==> src/rtl/sobel_stream_ctrl_pkg.sv <==
// Shared definitions for the Sobel stream controller.
//   MAX_PIXEL_BITS : width of one gray / Sobel pixel on every data path
//   state_e        : frame sequencer states
//   is_active()    : true while pixels are moving (stream or drain)
package sobel_stream_ctrl_pkg;

    localparam int MAX_PIXEL_BITS = 24;

    typedef enum logic [1:0] {
        S_IDLE   = 2'd0,
        S_STREAM = 2'd1,
        S_DRAIN  = 2'd2,
        S_DONE   = 2'd3
    } state_e;

    function automatic logic is_active(input state_e s);
        return (s == S_STREAM) || (s == S_DRAIN);
    endfunction

endpackage

==> src/rtl/sobel_stream_ctrl_if.sv <==
// Pixel bus between the SPI controller, the Sobel core and the stream
// controller. Signal names are seen from the controller side.
//   master : the stream controller (drives sobel_px_o/sobel_valid_o/tx_px_o)
//   slave  : the surrounding SPI controller and Sobel core
interface sobel_stream_ctrl_if;
    import sobel_stream_ctrl_pkg::*;

    logic [MAX_PIXEL_BITS-1:0] rx_px_i;        // received gray pixel
    logic                      rx_valid_i;     // one-cycle pulse: rx_px_i valid
    logic [MAX_PIXEL_BITS-1:0] sobel_px_o;     // pixel to Sobel core
    logic                      sobel_valid_o;  // sobel_px_o valid
    logic                      sobel_ready_i;  // Sobel core accepts pixel
    logic [MAX_PIXEL_BITS-1:0] sobel_px_i;     // Sobel result
    logic                      sobel_valid_i;  // one-cycle pulse: result valid
    logic [MAX_PIXEL_BITS-1:0] tx_px_o;        // pixel for next SPI transmit
    logic                      tx_done_i;      // one-cycle pulse: SPI transfer done

    modport master (
        input  rx_px_i, rx_valid_i, sobel_ready_i, sobel_px_i, sobel_valid_i, tx_done_i,
        output sobel_px_o, sobel_valid_o, tx_px_o
    );

    modport slave (
        output rx_px_i, rx_valid_i, sobel_ready_i, sobel_px_i, sobel_valid_i, tx_done_i,
        input  sobel_px_o, sobel_valid_o, tx_px_o
    );

endinterface

==> src/rtl/sobel_stream_ctrl_px.sv <==
// px_fifo: show-ahead synchronous FIFO with registered storage.
//   push_i/wdata_i : write; accepted when not full, or when full with a
//                    same-cycle pop
//   pop_i          : remove head; ignored when empty
//   flush_i        : empty the FIFO; wins over push/pop
//   rdata_o        : current head (undefined when empty_o)
//   full_o/empty_o : status, from pointers carrying one extra wrap bit
module px_fifo #(
    parameter int WIDTH = 8,
    parameter int DEPTH = 4
) (
    input  logic             clk_i,
    input  logic             nreset_i,
    input  logic             push_i,
    input  logic             pop_i,
    input  logic             flush_i,
    input  logic [WIDTH-1:0] wdata_i,
    output logic [WIDTH-1:0] rdata_o,
    output logic             full_o,
    output logic             empty_o
);
    localparam int AW = $clog2(DEPTH);

    logic [WIDTH-1:0] mem_q [DEPTH];
    logic [AW:0]      wr_ptr_q, rd_ptr_q;
    logic             do_push, do_pop;

    assign empty_o = (wr_ptr_q == rd_ptr_q);
    assign full_o  = (wr_ptr_q[AW] != rd_ptr_q[AW]) &&
                     (wr_ptr_q[AW-1:0] == rd_ptr_q[AW-1:0]);
    assign do_pop  = pop_i & ~empty_o;
    assign do_push = push_i & (~full_o | do_pop);
    assign rdata_o = mem_q[rd_ptr_q[AW-1:0]];

    // NOTE: sequential state uses non-blocking assignments so every flop
    // samples the pre-edge values, independent of block ordering.
    always_ff @(posedge clk_i or negedge nreset_i) begin
        if (!nreset_i) begin
            wr_ptr_q <= '0;
            rd_ptr_q <= '0;
        end else if (flush_i) begin
            wr_ptr_q <= '0;
            rd_ptr_q <= '0;
        end else begin
            if (do_push) wr_ptr_q <= wr_ptr_q + 1'b1;
            if (do_pop)  rd_ptr_q <= rd_ptr_q + 1'b1;
        end
    end

    // NOTE: storage has no reset; the pointers alone define which entries
    // are valid, so resetting the array would only add reset fan-out.
    always_ff @(posedge clk_i) begin
        if (do_push && !flush_i) mem_q[wr_ptr_q[AW-1:0]] <= wdata_i;
    end

endmodule

==> src/rtl/sobel_stream_ctrl.sv <==
// sobel_stream_ctrl: frame scheduler between the SPI slave and the Sobel core.
//   clk_i, nreset_i   : clock, asynchronous active-low reset
//   start_i, abort_i  : start-frame / abort-and-flush pulses (abort wins)
//   clear_err_i       : clears sticky error flags (a same-cycle set wins)
//   bus               : rx pixels in, Sobel issue/results, tx pixel out
//   busy_o            : high while streaming or draining
//   frame_done_o      : one-cycle pulse when the frame completes
//   err_rx_ovf_o      : sticky, an rx pixel was dropped
//   err_tx_ovf_o      : sticky, a Sobel result was dropped
//   err_tx_udf_o      : sticky, tx_done_i with nothing to transmit
module sobel_stream_ctrl
    import sobel_stream_ctrl_pkg::*;
#(
    parameter int FRAME_PIXELS = 64,
    parameter int IN_DEPTH     = 4,
    parameter int OUT_DEPTH    = 4
) (
    input  logic                 clk_i,
    input  logic                 nreset_i,
    input  logic                 start_i,
    input  logic                 abort_i,
    input  logic                 clear_err_i,
    sobel_stream_ctrl_if.master  bus,
    output logic                 busy_o,
    output logic                 frame_done_o,
    output logic                 err_rx_ovf_o,
    output logic                 err_tx_ovf_o,
    output logic                 err_tx_udf_o
);
    localparam int            CW        = $clog2(FRAME_PIXELS + 1);
    localparam logic [CW-1:0] FRAME_CNT = CW'(FRAME_PIXELS);

    state_e                    state_q, state_d;
    logic [CW-1:0]             in_cnt_q, in_cnt_d;
    logic [CW-1:0]             out_cnt_q, out_cnt_d;
    logic [CW-1:0]             rx_acc_q, rx_acc_d;
    logic                      err_rx_ovf_q, err_tx_ovf_q, err_tx_udf_q;
    logic                      flush, active;
    logic                      in_push, in_pop, in_full, in_empty;
    logic                      out_push, out_pop, out_full, out_empty;
    logic [MAX_PIXEL_BITS-1:0] in_head, out_head;

    // NOTE: every signal driven here gets a default first, so no path
    // through the case can leave it unassigned and infer a latch.
    always_comb begin
        state_d = state_q;
        flush   = 1'b0;
        if (abort_i) begin
            state_d = S_IDLE;
            flush   = 1'b1;
        end else begin
            case (state_q)
                S_IDLE: if (start_i) begin
                    state_d = S_STREAM;
                    flush   = 1'b1;
                end
                S_STREAM: if (in_cnt_q == FRAME_CNT)  state_d = S_DRAIN;
                S_DRAIN:  if (out_cnt_q == FRAME_CNT) state_d = S_DONE;
                S_DONE:   state_d = S_IDLE;
                default:  state_d = S_IDLE;
            endcase
        end
    end

    assign active = is_active(state_q);

    // Input side: accept only while streaming and the frame quota is open.
    // Any rx pulse that is not stored counts as a dropped pixel.
    assign in_pop  = active & ~in_empty & bus.sobel_ready_i;
    assign in_push = bus.rx_valid_i & (state_q == S_STREAM) &
                     (rx_acc_q != FRAME_CNT) & (~in_full | in_pop);

    // Output side: a full FIFO still accepts when tx pops in the same cycle.
    assign out_pop  = active & bus.tx_done_i & ~out_empty;
    assign out_push = active & bus.sobel_valid_i & (~out_full | out_pop);

    px_fifo #(.WIDTH(MAX_PIXEL_BITS), .DEPTH(IN_DEPTH)) u_in_fifo (
        .clk_i, .nreset_i,
        .push_i (in_push),  .pop_i  (in_pop),  .flush_i (flush),
        .wdata_i(bus.rx_px_i), .rdata_o(in_head),
        .full_o (in_full),  .empty_o(in_empty)
    );

    px_fifo #(.WIDTH(MAX_PIXEL_BITS), .DEPTH(OUT_DEPTH)) u_out_fifo (
        .clk_i, .nreset_i,
        .push_i (out_push), .pop_i  (out_pop), .flush_i (flush),
        .wdata_i(bus.sobel_px_i), .rdata_o(out_head),
        .full_o (out_full), .empty_o(out_empty)
    );

    // Heads are gated to zero when empty: the storage is not reset.
    assign bus.sobel_valid_o = active & ~in_empty;
    assign bus.sobel_px_o    = bus.sobel_valid_o ? in_head : '0;
    assign bus.tx_px_o       = out_empty ? '0 : out_head;

    assign busy_o       = active;
    assign frame_done_o = (state_q == S_DONE);
    assign err_rx_ovf_o = err_rx_ovf_q;
    assign err_tx_ovf_o = err_tx_ovf_q;
    assign err_tx_udf_o = err_tx_udf_q;

    // Counters saturate at FRAME_PIXELS; flush zeroes them.
    always_comb begin
        in_cnt_d  = in_cnt_q;
        out_cnt_d = out_cnt_q;
        rx_acc_d  = rx_acc_q;
        if (flush) begin
            in_cnt_d  = '0;
            out_cnt_d = '0;
            rx_acc_d  = '0;
        end else begin
            if (in_pop  && in_cnt_q  != FRAME_CNT) in_cnt_d  = in_cnt_q  + CW'(1);
            if (out_pop && out_cnt_q != FRAME_CNT) out_cnt_d = out_cnt_q + CW'(1);
            if (in_push && rx_acc_q  != FRAME_CNT) rx_acc_d  = rx_acc_q  + CW'(1);
        end
    end

    always_ff @(posedge clk_i or negedge nreset_i) begin
        if (!nreset_i) begin
            state_q      <= S_IDLE;
            in_cnt_q     <= '0;
            out_cnt_q    <= '0;
            rx_acc_q     <= '0;
            err_rx_ovf_q <= 1'b0;
            err_tx_ovf_q <= 1'b0;
            err_tx_udf_q <= 1'b0;
        end else begin
            state_q      <= state_d;
            in_cnt_q     <= in_cnt_d;
            out_cnt_q    <= out_cnt_d;
            rx_acc_q     <= rx_acc_d;
            // A set event takes priority over a same-cycle clear.
            err_rx_ovf_q <= (bus.rx_valid_i & ~in_push) | (err_rx_ovf_q & ~clear_err_i);
            err_tx_ovf_q <= (active & bus.sobel_valid_i & ~out_push) |
                            (err_tx_ovf_q & ~clear_err_i);
            err_tx_udf_q <= (active & bus.tx_done_i & out_empty) |
                            (err_tx_udf_q & ~clear_err_i);
        end
    end

endmodule
==> src/flat_wrapper.sv <==
// flat-port wrapper written by rule: the top's interface ports become plain ports
module sobel_stream_ctrl_flat import sobel_stream_ctrl_pkg::*;
#(
    parameter int FRAME_PIXELS = 64,
    parameter int IN_DEPTH     = 4,
    parameter int OUT_DEPTH    = 4
)
  (clk_i, nreset_i, start_i, abort_i, clear_err_i, busy_o, frame_done_o, err_rx_ovf_o, err_tx_ovf_o, err_tx_udf_o, bus_rx_px_i, bus_rx_valid_i, bus_sobel_ready_i, bus_sobel_px_i, bus_sobel_valid_i, bus_tx_done_i, bus_sobel_px_o, bus_sobel_valid_o, bus_tx_px_o);
  sobel_stream_ctrl_if bus_i ();
  input  logic clk_i;
  input  logic nreset_i;
  input  logic start_i;
  input  logic abort_i;
  input  logic clear_err_i;
  output logic busy_o;
  output logic frame_done_o;
  output logic err_rx_ovf_o;
  output logic err_tx_ovf_o;
  output logic err_tx_udf_o;
  input wire logic [$bits(bus_i.rx_px_i)-1:0] bus_rx_px_i;
  input wire logic [$bits(bus_i.rx_valid_i)-1:0] bus_rx_valid_i;
  input wire logic [$bits(bus_i.sobel_ready_i)-1:0] bus_sobel_ready_i;
  input wire logic [$bits(bus_i.sobel_px_i)-1:0] bus_sobel_px_i;
  input wire logic [$bits(bus_i.sobel_valid_i)-1:0] bus_sobel_valid_i;
  input wire logic [$bits(bus_i.tx_done_i)-1:0] bus_tx_done_i;
  output wire logic [$bits(bus_i.sobel_px_o)-1:0] bus_sobel_px_o;
  output wire logic [$bits(bus_i.sobel_valid_o)-1:0] bus_sobel_valid_o;
  output wire logic [$bits(bus_i.tx_px_o)-1:0] bus_tx_px_o;
  assign bus_i.rx_px_i = bus_rx_px_i;
  assign bus_i.rx_valid_i = bus_rx_valid_i;
  assign bus_i.sobel_ready_i = bus_sobel_ready_i;
  assign bus_i.sobel_px_i = bus_sobel_px_i;
  assign bus_i.sobel_valid_i = bus_sobel_valid_i;
  assign bus_i.tx_done_i = bus_tx_done_i;
  assign bus_sobel_px_o = bus_i.sobel_px_o;
  assign bus_sobel_valid_o = bus_i.sobel_valid_o;
  assign bus_tx_px_o = bus_i.tx_px_o;
  sobel_stream_ctrl #(.FRAME_PIXELS(FRAME_PIXELS), .IN_DEPTH(IN_DEPTH), .OUT_DEPTH(OUT_DEPTH)) u_core (.clk_i(clk_i), .nreset_i(nreset_i), .start_i(start_i), .abort_i(abort_i), .clear_err_i(clear_err_i), .bus(bus_i), .busy_o(busy_o), .frame_done_o(frame_done_o), .err_rx_ovf_o(err_rx_ovf_o), .err_tx_ovf_o(err_tx_ovf_o), .err_tx_udf_o(err_tx_udf_o));
endmodule
==> config.mk <==
export PLATFORM = ihp-sg13g2
export DESIGN_NAME = sobel_stream_ctrl_flat
export DESIGN_NICKNAME = d
export VERILOG_FILES = /design/src/rtl/sobel_stream_ctrl_pkg.sv /design/src/rtl/sobel_stream_ctrl_if.sv /design/src/rtl/sobel_stream_ctrl_px.sv /design/src/rtl/sobel_stream_ctrl.sv /design/src/flat_wrapper.sv
export SDC_FILE = /design/constraint.sdc
export NUM_CORES = 1
export LEC_CHECK = 0
export BUFFER_PORTS_ARGS = -buffer_cell sg13g2_buf_2
export CAP_MARGIN = 20
export CORE_MARGIN = 24
export CORE_UTILIZATION = 25
export DETAILED_ROUTE_END_ITERATION = 12
export PLACE_DENSITY = 0.46
export SYNTH_ARGS = -nofsm -noshare
export SYNTH_HDL_FRONTEND = slang
export SYNTH_SLANG_ARGS = --single-unit
==> constraint.sdc <==
create_clock -name clk_i -period 1.5 [get_ports clk_i]
set_input_delay 0.075 -clock clk_i [delete_from_list [all_inputs] [get_ports clk_i]]
set_output_delay 0.075 -clock clk_i [all_outputs]
set_load 0.05 [all_outputs]
# [Word-level counts from Yosys, hierarchy flattened]
# Memory sizes are Yosys's and may differ from the RTL's.
# Index checks and enable logic that the tools add are counted.
# Widths: inputs -> output; s select.
[totals] ff_bits=38 in_bits=57 mem_bits_rw=192 wordCells=116 memories=2
[op_classes] mux=28 reduce_logical=18 n_eq_ne=17 addsub=7 bitwise=33
[memory_table] name="u_core.u_in_fifo.mem_q" words=4 width=24 rd=1 rd_ports_with_merged_regs=0 write_ports=1 line="sobel_stream_ctrl_px.sv:24" text="logic [WIDTH-1:0] mem_q [DEPTH];"
[memory_table] name="u_core.u_out_fifo.mem_q" words=4 width=24 rd=1 rd_ports_with_merged_regs=0 write_ports=1 line="sobel_stream_ctrl_px.sv:24"
[op_table] operator="$mux 24" n=2
[op_table] operator="$mux 7" n=6
[op_table] operator="$mux 3" n=8
[op_table] operator="$add 7x1->7 const B" n=3
[op_table] operator="$ne 7x7->1 const B" n=3
[op_table] operator="$and 1x1->1" n=19
[op_table] operator="$eq 7x7->1 const B" n=2
[op_table] operator="$reduce_bool 2->1" n=7
[op_table] operator="$add 3x1->3 const B" n=4
[op_table] operator="$mux 2" n=4
[op_table] operator="$pmux 2 s4" n=1
[op_table] operator="$logic_and 1x1->1" n=7
[op_table] operator="$mux 1" n=7
[op_table] operator="$not 1->1" n=7
[op_table] operator="$or 1x1->1" n=7
[op_table] operator="$eq 3x3->1" n=2
[op_table] operator="$ne 3x2->1 const B" n=2
[op_table] operator="$eq 2x2->1" n=2
[op_table] operator="$eq 2x2->1 const B" n=2
[op_table] operator="$ne 3x3->1 const B" n=1
[op_table] operator="$reduce_and 3->1" n=1
[op_table] operator="$eq 2x1->1 const B" n=1
[op_table] operator="$logic_not 2->1" n=1
[op_table] operator="$ne 1x1->1" n=2
[op_table] operator="other kinds (2)" n=2

# [Depth between registers and ports, before layout]
# Gate-level depths: netlist of the first run.
[logic_depth] ltp_word=10 depth_mapped=9 mapped_depth_nobuf=6

# [By module]
# Synthesis of the first run repeated with hierarchy kept, for this count alone.
[unflattened] cells_unflattened=774 hier_area_um2=19711.6
[by_module_without_submodules] mod="px_fifo" area_per_inst_um2=8322.7 seq_area_each_um2=4996.9 instances=2 cells_per_inst=280
[by_module_without_submodules] mod="sobel_stream_ctrl" area_per_inst_um2=3066.3 seq_area_each_um2=1273.7 instances=1 cells_per_inst=214

# [Least setup slack after synthesis of the first run]
# OpenSTA, ideal clock, no wires.
[synth_timing] path_type="register -> register" start="register u_core.state_q[0]" end="memory u_core.u_out_fifo.mem_q[1][10] (netlist bit)" n_path_buf=3 path_slack_ps=65 arrival_time_ps=1314 stages_incl_launch_ff=10 t_required_ps=1378 cell_sequence="dfrbpq_1 -> xnor2_1 -> inv_2 -> nand2_2 -> or2_1 -> buf_2 -> nor4_2 -> buf_2 -> buf_8 -> mux2_1"
[synth_via] elab_chain_cells=10 elab_cells_between_ends=18 classes_between="eq/ne (2); mux (4); bitwise (8); reduce/logical (4)"
[synth_rtl] element="from (decl)" line="sobel_stream_ctrl.sv:33" text="state_e state_q, state_d;"
[synth_rtl] element="from (signal assigned)" line="sobel_stream_ctrl.sv:128" text="state_q <= state_d;"
[synth_rtl] element="$eq 2x1->1 / $eq 2x2->1 (equally long branches)" line="sobel_stream_ctrl_pkg.sv:17" text="return (s == S_STREAM) || (s == S_DRAIN);"
[synth_rtl] element="$logic_or 1x1->1 *" line="sobel_stream_ctrl_pkg.sv:17"
[synth_rtl] element="net busy_o" line="flat_wrapper.sv:15" text="output logic busy_o;"
[synth_rtl] element="$and 1x1->1 (2 in a row)" line="sobel_stream_ctrl.sv:74" text="assign out_pop = active & bus.tx_done_i & ~out_empty;"
[synth_rtl] element="$or 1x1->1 / $and 1x1->1 (equally long branches)" line="sobel_stream_ctrl.sv:75, sobel_stream_ctrl_px.sv:31"
[synth_rtl] element="$and 1x1->1 / $or 1x1->1 (equally long branches)" line="sobel_stream_ctrl.sv:75, sobel_stream_ctrl_px.sv:32"
[synth_rtl] element="$and 1x1->1 *" line="sobel_stream_ctrl_px.sv:32" text="assign do_push = push_i & (~full_o | do_pop);"
[synth_rtl] element="$logic_and 1x1->1 *" line="sobel_stream_ctrl_px.sv:53" text="if (do_push && !flush_i) mem_q[wr_ptr_q[AW-1:0]] <= wdata_i;"
[synth_rtl] element="$mux 1 *" line="sobel_stream_ctrl_px.sv:53"
[synth_rtl] element="$mux 1 (implied by the code) *" line="sobel_stream_ctrl_px.sv:53"
[synth_rtl] element="to (decl)" line="sobel_stream_ctrl_px.sv:24"
# The timed path passes the listed nets; every way through them passes the cells marked *.

# [Worst setup path after layout of the first run]
[layout_timing] start="register u_core.u_out_fifo.rd_ptr_q[2]" end="memory u_core.u_out_fifo.mem_q[2][15] (netlist bit)"
[layout_via] elab_chain_cells=9 elab_cells_between_ends=14 classes_between="eq/ne (2); mux (2); bitwise (8); reduce/logical (2)"
[layout_rtl] element="from (decl)" line="sobel_stream_ctrl_px.sv:25" text="logic [AW:0] wr_ptr_q, rd_ptr_q;"
[layout_rtl] element="from (signal assigned)" line="sobel_stream_ctrl_px.sv:46" text="if (do_pop) rd_ptr_q <= rd_ptr_q + 1'b1;"
[layout_rtl] element="$eq 3x3->1 / $ne 1x1->1 (equally long branches)" line="sobel_stream_ctrl_px.sv:28, sobel_stream_ctrl_px.sv:29"
[layout_rtl] element="$not 1->1 / $logic_and 1x1->1 (equally long branches)" line="sobel_stream_ctrl_px.sv:31, sobel_stream_ctrl.sv:74, sobel_stream_ctrl_px.sv:29"
[layout_rtl] element="$and 1x1->1 / $not 1->1 (equally long branches)" line="sobel_stream_ctrl.sv:74, sobel_stream_ctrl_px.sv:32, sobel_stream_ctrl.sv:75"
[layout_rtl] element="$or 1x1->1 / $and 1x1->1 (equally long branches)" line="sobel_stream_ctrl.sv:75, sobel_stream_ctrl_px.sv:31"
[layout_rtl] element="$and 1x1->1 / $or 1x1->1 (equally long branches)" line="sobel_stream_ctrl.sv:75, sobel_stream_ctrl_px.sv:32"
[layout_rtl] element="$and 1x1->1 *" line="sobel_stream_ctrl_px.sv:32"
[layout_rtl] element="$logic_and 1x1->1 *" line="sobel_stream_ctrl_px.sv:53"
[layout_rtl] element="$mux 1 *" line="sobel_stream_ctrl_px.sv:53"
[layout_rtl] element="$mux 1 (implied by the code) *" line="sobel_stream_ctrl_px.sv:53"
# Mark *: on every way between the ends. The rest lies on a longest branch, timed or not.

==> results of run 1 <==
[timing repair]
item / CTS / global route
hold endpoints to repair: 168 / 0
setup buffers: 5 / 7
pin swaps: 3 / 7
hold buffers: 47 / 0
resized for setup: 30 / 16
setup endpoints to repair: 70 / 192
gates cloned: 0 / 0
[per-stage QoR]
stage | power (uW) | std cells | worst slack (ns) | hold WS (ns)
floorplan | 10100 | 938 | 0.0648 | 0.131
global placement | 10400 | 1091 | 0.0196 | 0.221
detailed placement | 10400 | 1091 | -0.0150 | 0.210
CTS | 16500 | 1185 | 0.00135 | 0.000307
global route | 16900 | 1192 | -0.00620 | 0.00740
finish | 16400 | 1192 | 0.113 | 0.0450
[worst max path at each step]
stage                                        startpoint                              to  slack [ns]
after CTS                 u_core.u_out_fifo.rd_ptr_q[2]                 bus_tx_px_o[11]       0.001
final                     u_core.u_out_fifo.rd_ptr_q[2]  u_core.u_out_fifo.mem_q[2][15]        0.11
after global placement                u_core.state_q[0]   u_core.u_in_fifo.mem_q[0][18]        0.02
after floorplan                       u_core.state_q[0]  u_core.u_out_fifo.mem_q[1][10]        0.06
after global routing                  u_core.state_q[1]  u_core.u_out_fifo.mem_q[1][13]      -0.006
after detailed placement              u_core.state_q[0]   u_core.u_in_fifo.mem_q[0][16]       -0.01
[critical path: stages (launching register included)]
cell	delay, ns
dfrbpq_1	0.19
xor2_1	0.12
and4_1	0.16
or2_2	0.20
nor4_2	0.16
buf_2	0.13
buf_4	0.14
mux2_1	0.17
[synthesized netlist by cell type, types with 2 or more instances]
library cell  number  area [um^2]
and2_1            51          463
nor3_1            20          181
dfrbpq_1         230        11300
xor2_1            12          174
a21oi_1            2         18.1
nand4_1            3         32.7
inv_1             15         81.6
nor2_1            35          254
nor2b_1            4         36.3
a21o_1             2         25.4
nand2_1           13         94.3
nand3_1            6         54.4
buf_2              6         54.4
mux4_1            48         1830
nor4_1             8         87.1
nand3b_1           2         25.4
and4_1             2         29.0
buf_16             6          272
buf_8             17          401
mux2_1           193         3500
or4_2              2         32.7
nor4_2             5          109
or3_1              5         63.5
nand2_2            2         21.8
nand2b_1           2         18.1
or2_1              4         36.3
o21ai_1            2         18.1
xnor2_1           24          348
buf_1             20          145
[registers in the layout, indices dropped and copies added (netlist names)]
| name | cells |
|---|---|
| u_core.state_q | 2 |
| u_core.u_in_fifo.wr_ptr_q | 3 |
| u_core.u_in_fifo.mem_q | 96 |
| u_core.err_tx_ovf_o | 1 |
| u_core.u_out_fifo.mem_q | 96 |
| u_core.in_cnt_q | 7 |
| u_core.u_out_fifo.wr_ptr_q | 3 |
| u_core.u_out_fifo.rd_ptr_q | 3 |
| u_core.out_cnt_q | 7 |
| u_core.rx_acc_q | 7 |
| u_core.u_in_fifo.rd_ptr_q | 3 |
| u_core.err_tx_udf_o | 1 |
| u_core.err_rx_ovf_o | 1 |
[cells by family after synthesis]
kind of cell,after synthesis,synth area share (%)
XOR/XNOR,36,2.65
buffers and inverters,66,4.94
AND/OR/NAND/NOR,165,7.87
multiplexers,241,27.0
AO/OA/AOI/OAI,8,0.441
flip-flops,230,57.1
other,1,0.0368
[routing by layer]
layer | vias to the layer above | routed length (um) | global-route usage (%) | part of all wire, %
Metal2 | 2905 | 18600 | 9.97 | 52
Metal1 | 3604 | - | - | -
Metal4 | 0 | 14 | 0 | 0.039
Metal5 | - | 0 | 0 | 0
Metal3 | 6 | 17200 | 7.78 | 48
[final cells by class]
cell class / instances / area (um^2)
Clock inverter: 1 / 7.26
Fill cell: 4924 / 52300
Inverter: 16 / 88.9
Tie cell: 192 / 1390
Clock buffer: 41 / 1860
Multi-Input combinational cell: 450 / 7500
Timing Repair Buffer: 262 / 3080
Sequential cell: 230 / 11300
[where the power goes]
group	internal [uW]	switching, uW
Clock	3980	1960
Sequential	9050	179
Combinational	758	455
Total	13800	2590
==> flow_metrics.tcl, run 1 <==
set metrics [dict create \
    grt_usage_pct 4.39 \
    grt_pass1_vias 7424 \
    cts_tree "built" \
    cts_sinks 230 \
    min_from "bus_sobel_px_i[6]" \
    cp-end-kind "register" \
    drtIter0Drc 133 \
    tightest_slew_ns 0.264 \
    ant_nets 0 \
    rows 73 \
    via_count 6515 \
    timing.rr.start "u_core.u_out_fifo.rd_ptr_q[2]" \
    ir_worst_vdd_v 0.00690 \
    io_buffers 110 \
    syn_to_final_growth_pct 27.6 \
    ys_types 35 \
    power.density_mw_per_mm2 650 \
    finalMaxSlewViolations 0 \
    final_common_cell "dfrbpq_1" \
    dr.pass1.iters 4 \
    min_to "u_core.u_out_fifo.mem_q[1][6]" \
    ys_seq_area_share_pct 57.1 \
    worstHoldPathCells 2 \
    finalCriticalPeriod_ns 1.39 \
    stdcell_area_mm2 0.0252 \
    placed_cell_area_mm2 0.0222 \
    ios 111 \
    required_ns 1.64 \
    drv_fanout 0 \
    setup_violations 0 \
    htreeDepth 3 \
    grt_remaining_overflow 0 \
    timing.final.crit_share_pct 92.5 \
    arrival_ns 1.52 \
    outcome "complete, no violations" \
    fp.coreArea_mm2 0.0775 \
    drv_cap 0 \
    critPathLaunchType "register" \
    final_nets 1247 \
    r2r_slack_ns 0.11 \
    worstSkewPairLatency_ns 0.26 \
    grt_pass1_wl_um 54200 \
    place_hpwl_um 26900 \
    setup-tns-final_ns 0 \
    p_leak_uw 3.44 \
    die_x_um 329 \
    die_h_um 329 \
    routed_wl_um 35800 \
    cts.clk_slew.worst_paths_ns 0.02 \
    drive_gt1_share_pct 18.8 \
    clock-root-buffer "buf_16" \
    gp_congestion 0.519 \
    max_freq_ghz 0.721 \
    hold_viol 0 \
    routedWlPerCell_um 30.0 \
    yosysWarnings 1 \
    synth_area_per_cell_um2 26.4 \
    fin_skew_ns 0.00505 \
    worst_hold_path_type "in -> reg" \
    rr_worst_depth 7 \
    ys_ff_latch 230 \
    grt_max_degree 9 \
    taps 0 \
    antenna_cells 0 \
    yosys_most_used_dff "dfrbpq_1" \
    syn-cell-area_mm2 0.0197 \
    layout_common_cells "228 x dfrbpq_1, 193 x mux2_1, 192 x tiehi" \
    critPathKind "reg -> reg" \
    crit_path_max_fanout 8 \
    antenna_found_initial 0 \
    drc 0 \
    post-route-util_pct 32.5 \
    max_slew_margin_pct 89.5 \
    syn_inst 747 \
    dieArea_mm2 0.108 \
    r2r-end "u_core.u_out_fifo.mem_q[2][15]" \
    via_per_inst 5.47 \
    clockBufferDepth 3 \
    cts_buffers 38 \
    start_util_pct 25.5 \
]
(Power assumes the default switching activity.)
==> run 2: changes to the inputs <==
--- a/config.mk
+++ b/config.mk
@@ -7,10 +7,11 @@
 export LEC_CHECK = 0
 export BUFFER_PORTS_ARGS = -buffer_cell sg13g2_buf_2
 export CAP_MARGIN = 20
+export CORE_ASPECT_RATIO = 0.7
 export CORE_MARGIN = 24
 export CORE_UTILIZATION = 25
 export DETAILED_ROUTE_END_ITERATION = 12
-export PLACE_DENSITY = 0.46
+export PLACE_DENSITY = 0.42
 export SYNTH_ARGS = -nofsm -noshare
 export SYNTH_HDL_FRONTEND = slang
 export SYNTH_SLANG_ARGS = --single-unit
==> flow_metrics.tcl, run 2 (synthesized netlist as in run 1, its figures left out) <==
set metrics [dict create \
    outcome "complete, no violations" \
    critPathLaunchType "register" \
    tightest_slew_ns 0.288 \
    worstSkewPairLatency_ns 0.26 \
    via_per_inst 5.48 \
    stdcell_area_mm2 0.0251 \
    cts.clk_slew.worst_paths_ns 0.02 \
    fillers 4881 \
    post-route-util_pct 32.4 \
    cts_buffers 38 \
    placed_cell_area_mm2 0.0224 \
    grt_use_metal4_pct 0 \
    setup_slack_ns 0.0846 \
    gp_congestion 0.461 \
    p_sw_uw 2590 \
    cp_top_family "buffers and inverters" \
    start_util_pct 25.5 \
    clkPwrFrac_pct 36.3 \
    crit_path_max_fanout 6 \
    grt_pass1_wl_um 55500 \
    htreeDepth 3 \
    p_seq_share_pct 56.4 \
    grt_usage_pct 4.47 \
    clock-root-buffer "buf_16" \
    finalMaxSlewViolations 0 \
    drive_gt1_share_pct 19.2 \
    max_slew_margin_pct 88.5 \
    dr.pass1.iters 4 \
    drv_fanout 0 \
    grt_pass1_vias 7349 \
    drtIter0Drc 162 \
    syn_to_final_growth_pct 27.0 \
    taps 0 \
    clockBufferDepth 3 \
    dieArea_mm2 0.109 \
    cp.buffers_inverters 5 \
    arrival_ns 1.56 \
    drc 0 \
    fin_cells 1182 \
    finalCriticalPeriod_ns 1.42 \
    antenna_cells 0 \
    metal2_usage_pct 10.0 \
    max_stage_delay_ns 0.20 \
    grt_use_metal3_pct 8.03 \
    cts_tree "built" \
    io_buffers 110 \
    worst_hold_path_type "in -> reg" \
    dpl.cell_count 1094 \
    fp.coreArea_mm2 0.0774 \
    via_count 6476 \
    routedWlPerCell_um 31.5 \
    p_leak_uw 3.44 \
    ant_nets 0 \
    fin_skew_ns 0.00372 \
    p_int_uw 13800 \
    crit_path_top_delay_cell "buf_2" \
    cp-end-kind "register" \
    hold_viol 0 \
    cts_sinks 230 \
    die_h_um 283 \
    ir_worst_vdd_v 0.00806 \
    busiest_layer "Metal2" \
    required_ns 1.64 \
    timing.final.crit_share_pct 94.4 \
    grt_max_degree 9 \
    drv_cap 0 \
    grt_remaining_overflow 0 \
    worstPathCellList "buf_2 -> buf_1 -> nor3_1 -> or2_1 -> buf_1 -> nor4_2 -> buf_2 -> buf_8 -> mux2_1" \
    pwr-share-comb_pct 7.3 \
    rows 61 \
    final_nets 1237 \
    critPathKind "reg -> reg" \
    dp_slack_ns -0.0163 \
    layout_common_cells "230 x dfrbpq_1, 193 x mux2_1, 192 x tiehi" \
    setup_violations 0 \
    max_freq_ghz 0.707 \
    ios 111 \
    place_hpwl_um 27300 \
    routed_wl_um 37200 \
    antenna_found_initial 0 \
    power.density_mw_per_mm2 653 \
    p_sw_share_pct 15.8 \
    final_common_cell "dfrbpq_1" \
    die_x_um 384 \
]
## run 2: worst paths after layout
| path | start | end | slack (ns) | cells after the start |
|---|---|---|---|---|
| min reg2reg | u_core.err_tx_udf_o | u_core.err_tx_udf_o | 0.31 | 2 |
| min | bus_rx_px_i[14] | u_core.u_in_fifo.mem_q[2][14] | 0.03 | 2 |
| max in group asynchronous | nreset_i | u_core.out_cnt_q[3] | 1.12 | 2 |
| max reg2reg | u_core.state_q[0] | u_core.u_out_fifo.mem_q[2][22] | 0.08 | 9 |
| min in group asynchronous | nreset_i | u_core.u_out_fifo.wr_ptr_q[0] | 0.06 | 1 |
| max | u_core.state_q[0] | u_core.u_out_fifo.mem_q[2][22] | 0.08 | 9 |
## run 2: timing repair
item                                   CTS  global route
setup buffers                            0            14
endpoints found under the hold margin   97             0
pin swaps                                0             6
setup endpoints to repair               64            83
hold buffers                            32             0
gates resized for setup                 29            14
## run 2: final cells by class
cell class	instances	area, um^2	area share (%)
Clock buffer	41	1860	7.41
Multi-Input combinational cell	450	7510	29.9
Timing Repair Buffer	252	2960	11.8
Tie cell	192	1390	5.56
Clock inverter	1	7.26	0.0289
Sequential cell	230	11300	44.9
Inverter	16	88.9	0.354
## run 2: routing by layer
| metal | wire length (um) | share of wire, % |
|---|---|---|
| Metal5 | 0 | 0 |
| Metal4 | 49 | 0.13 |
| Metal3 | 17500 | 47 |
| Metal2 | 19600 | 53 |
## run 2: stage by stage
| stage | hold WS (ns) | setup TNS, ns | total power [uW] |
|---|---|---|---|
| 2_1_floorplan | 0.131 | 0 | 10100 |
| 3_3_place_gp | 0.229 | -0.276 | 10400 |
| 3_5_place_dp | 0.225 | -0.0374 | 10400 |
| 4_1_cts | 0.000875 | 0 | 16500 |
| 5_1_grt | 0.000156 | -0.0492 | 16900 |
| 6_report | 0.0344 | 0 | 16400 |
## run 2: power groups by stage
stage	clock network [uW]	logic, uW	registers (uW)
6_report	5940	1190	9230
3_5_place_dp	0	1130	9300
5_1_grt	6300	1310	9270
4_1_cts	6060	1200	9230
3_3_place_gp	0	1130	9310
2_1_floorplan	0	848	9240
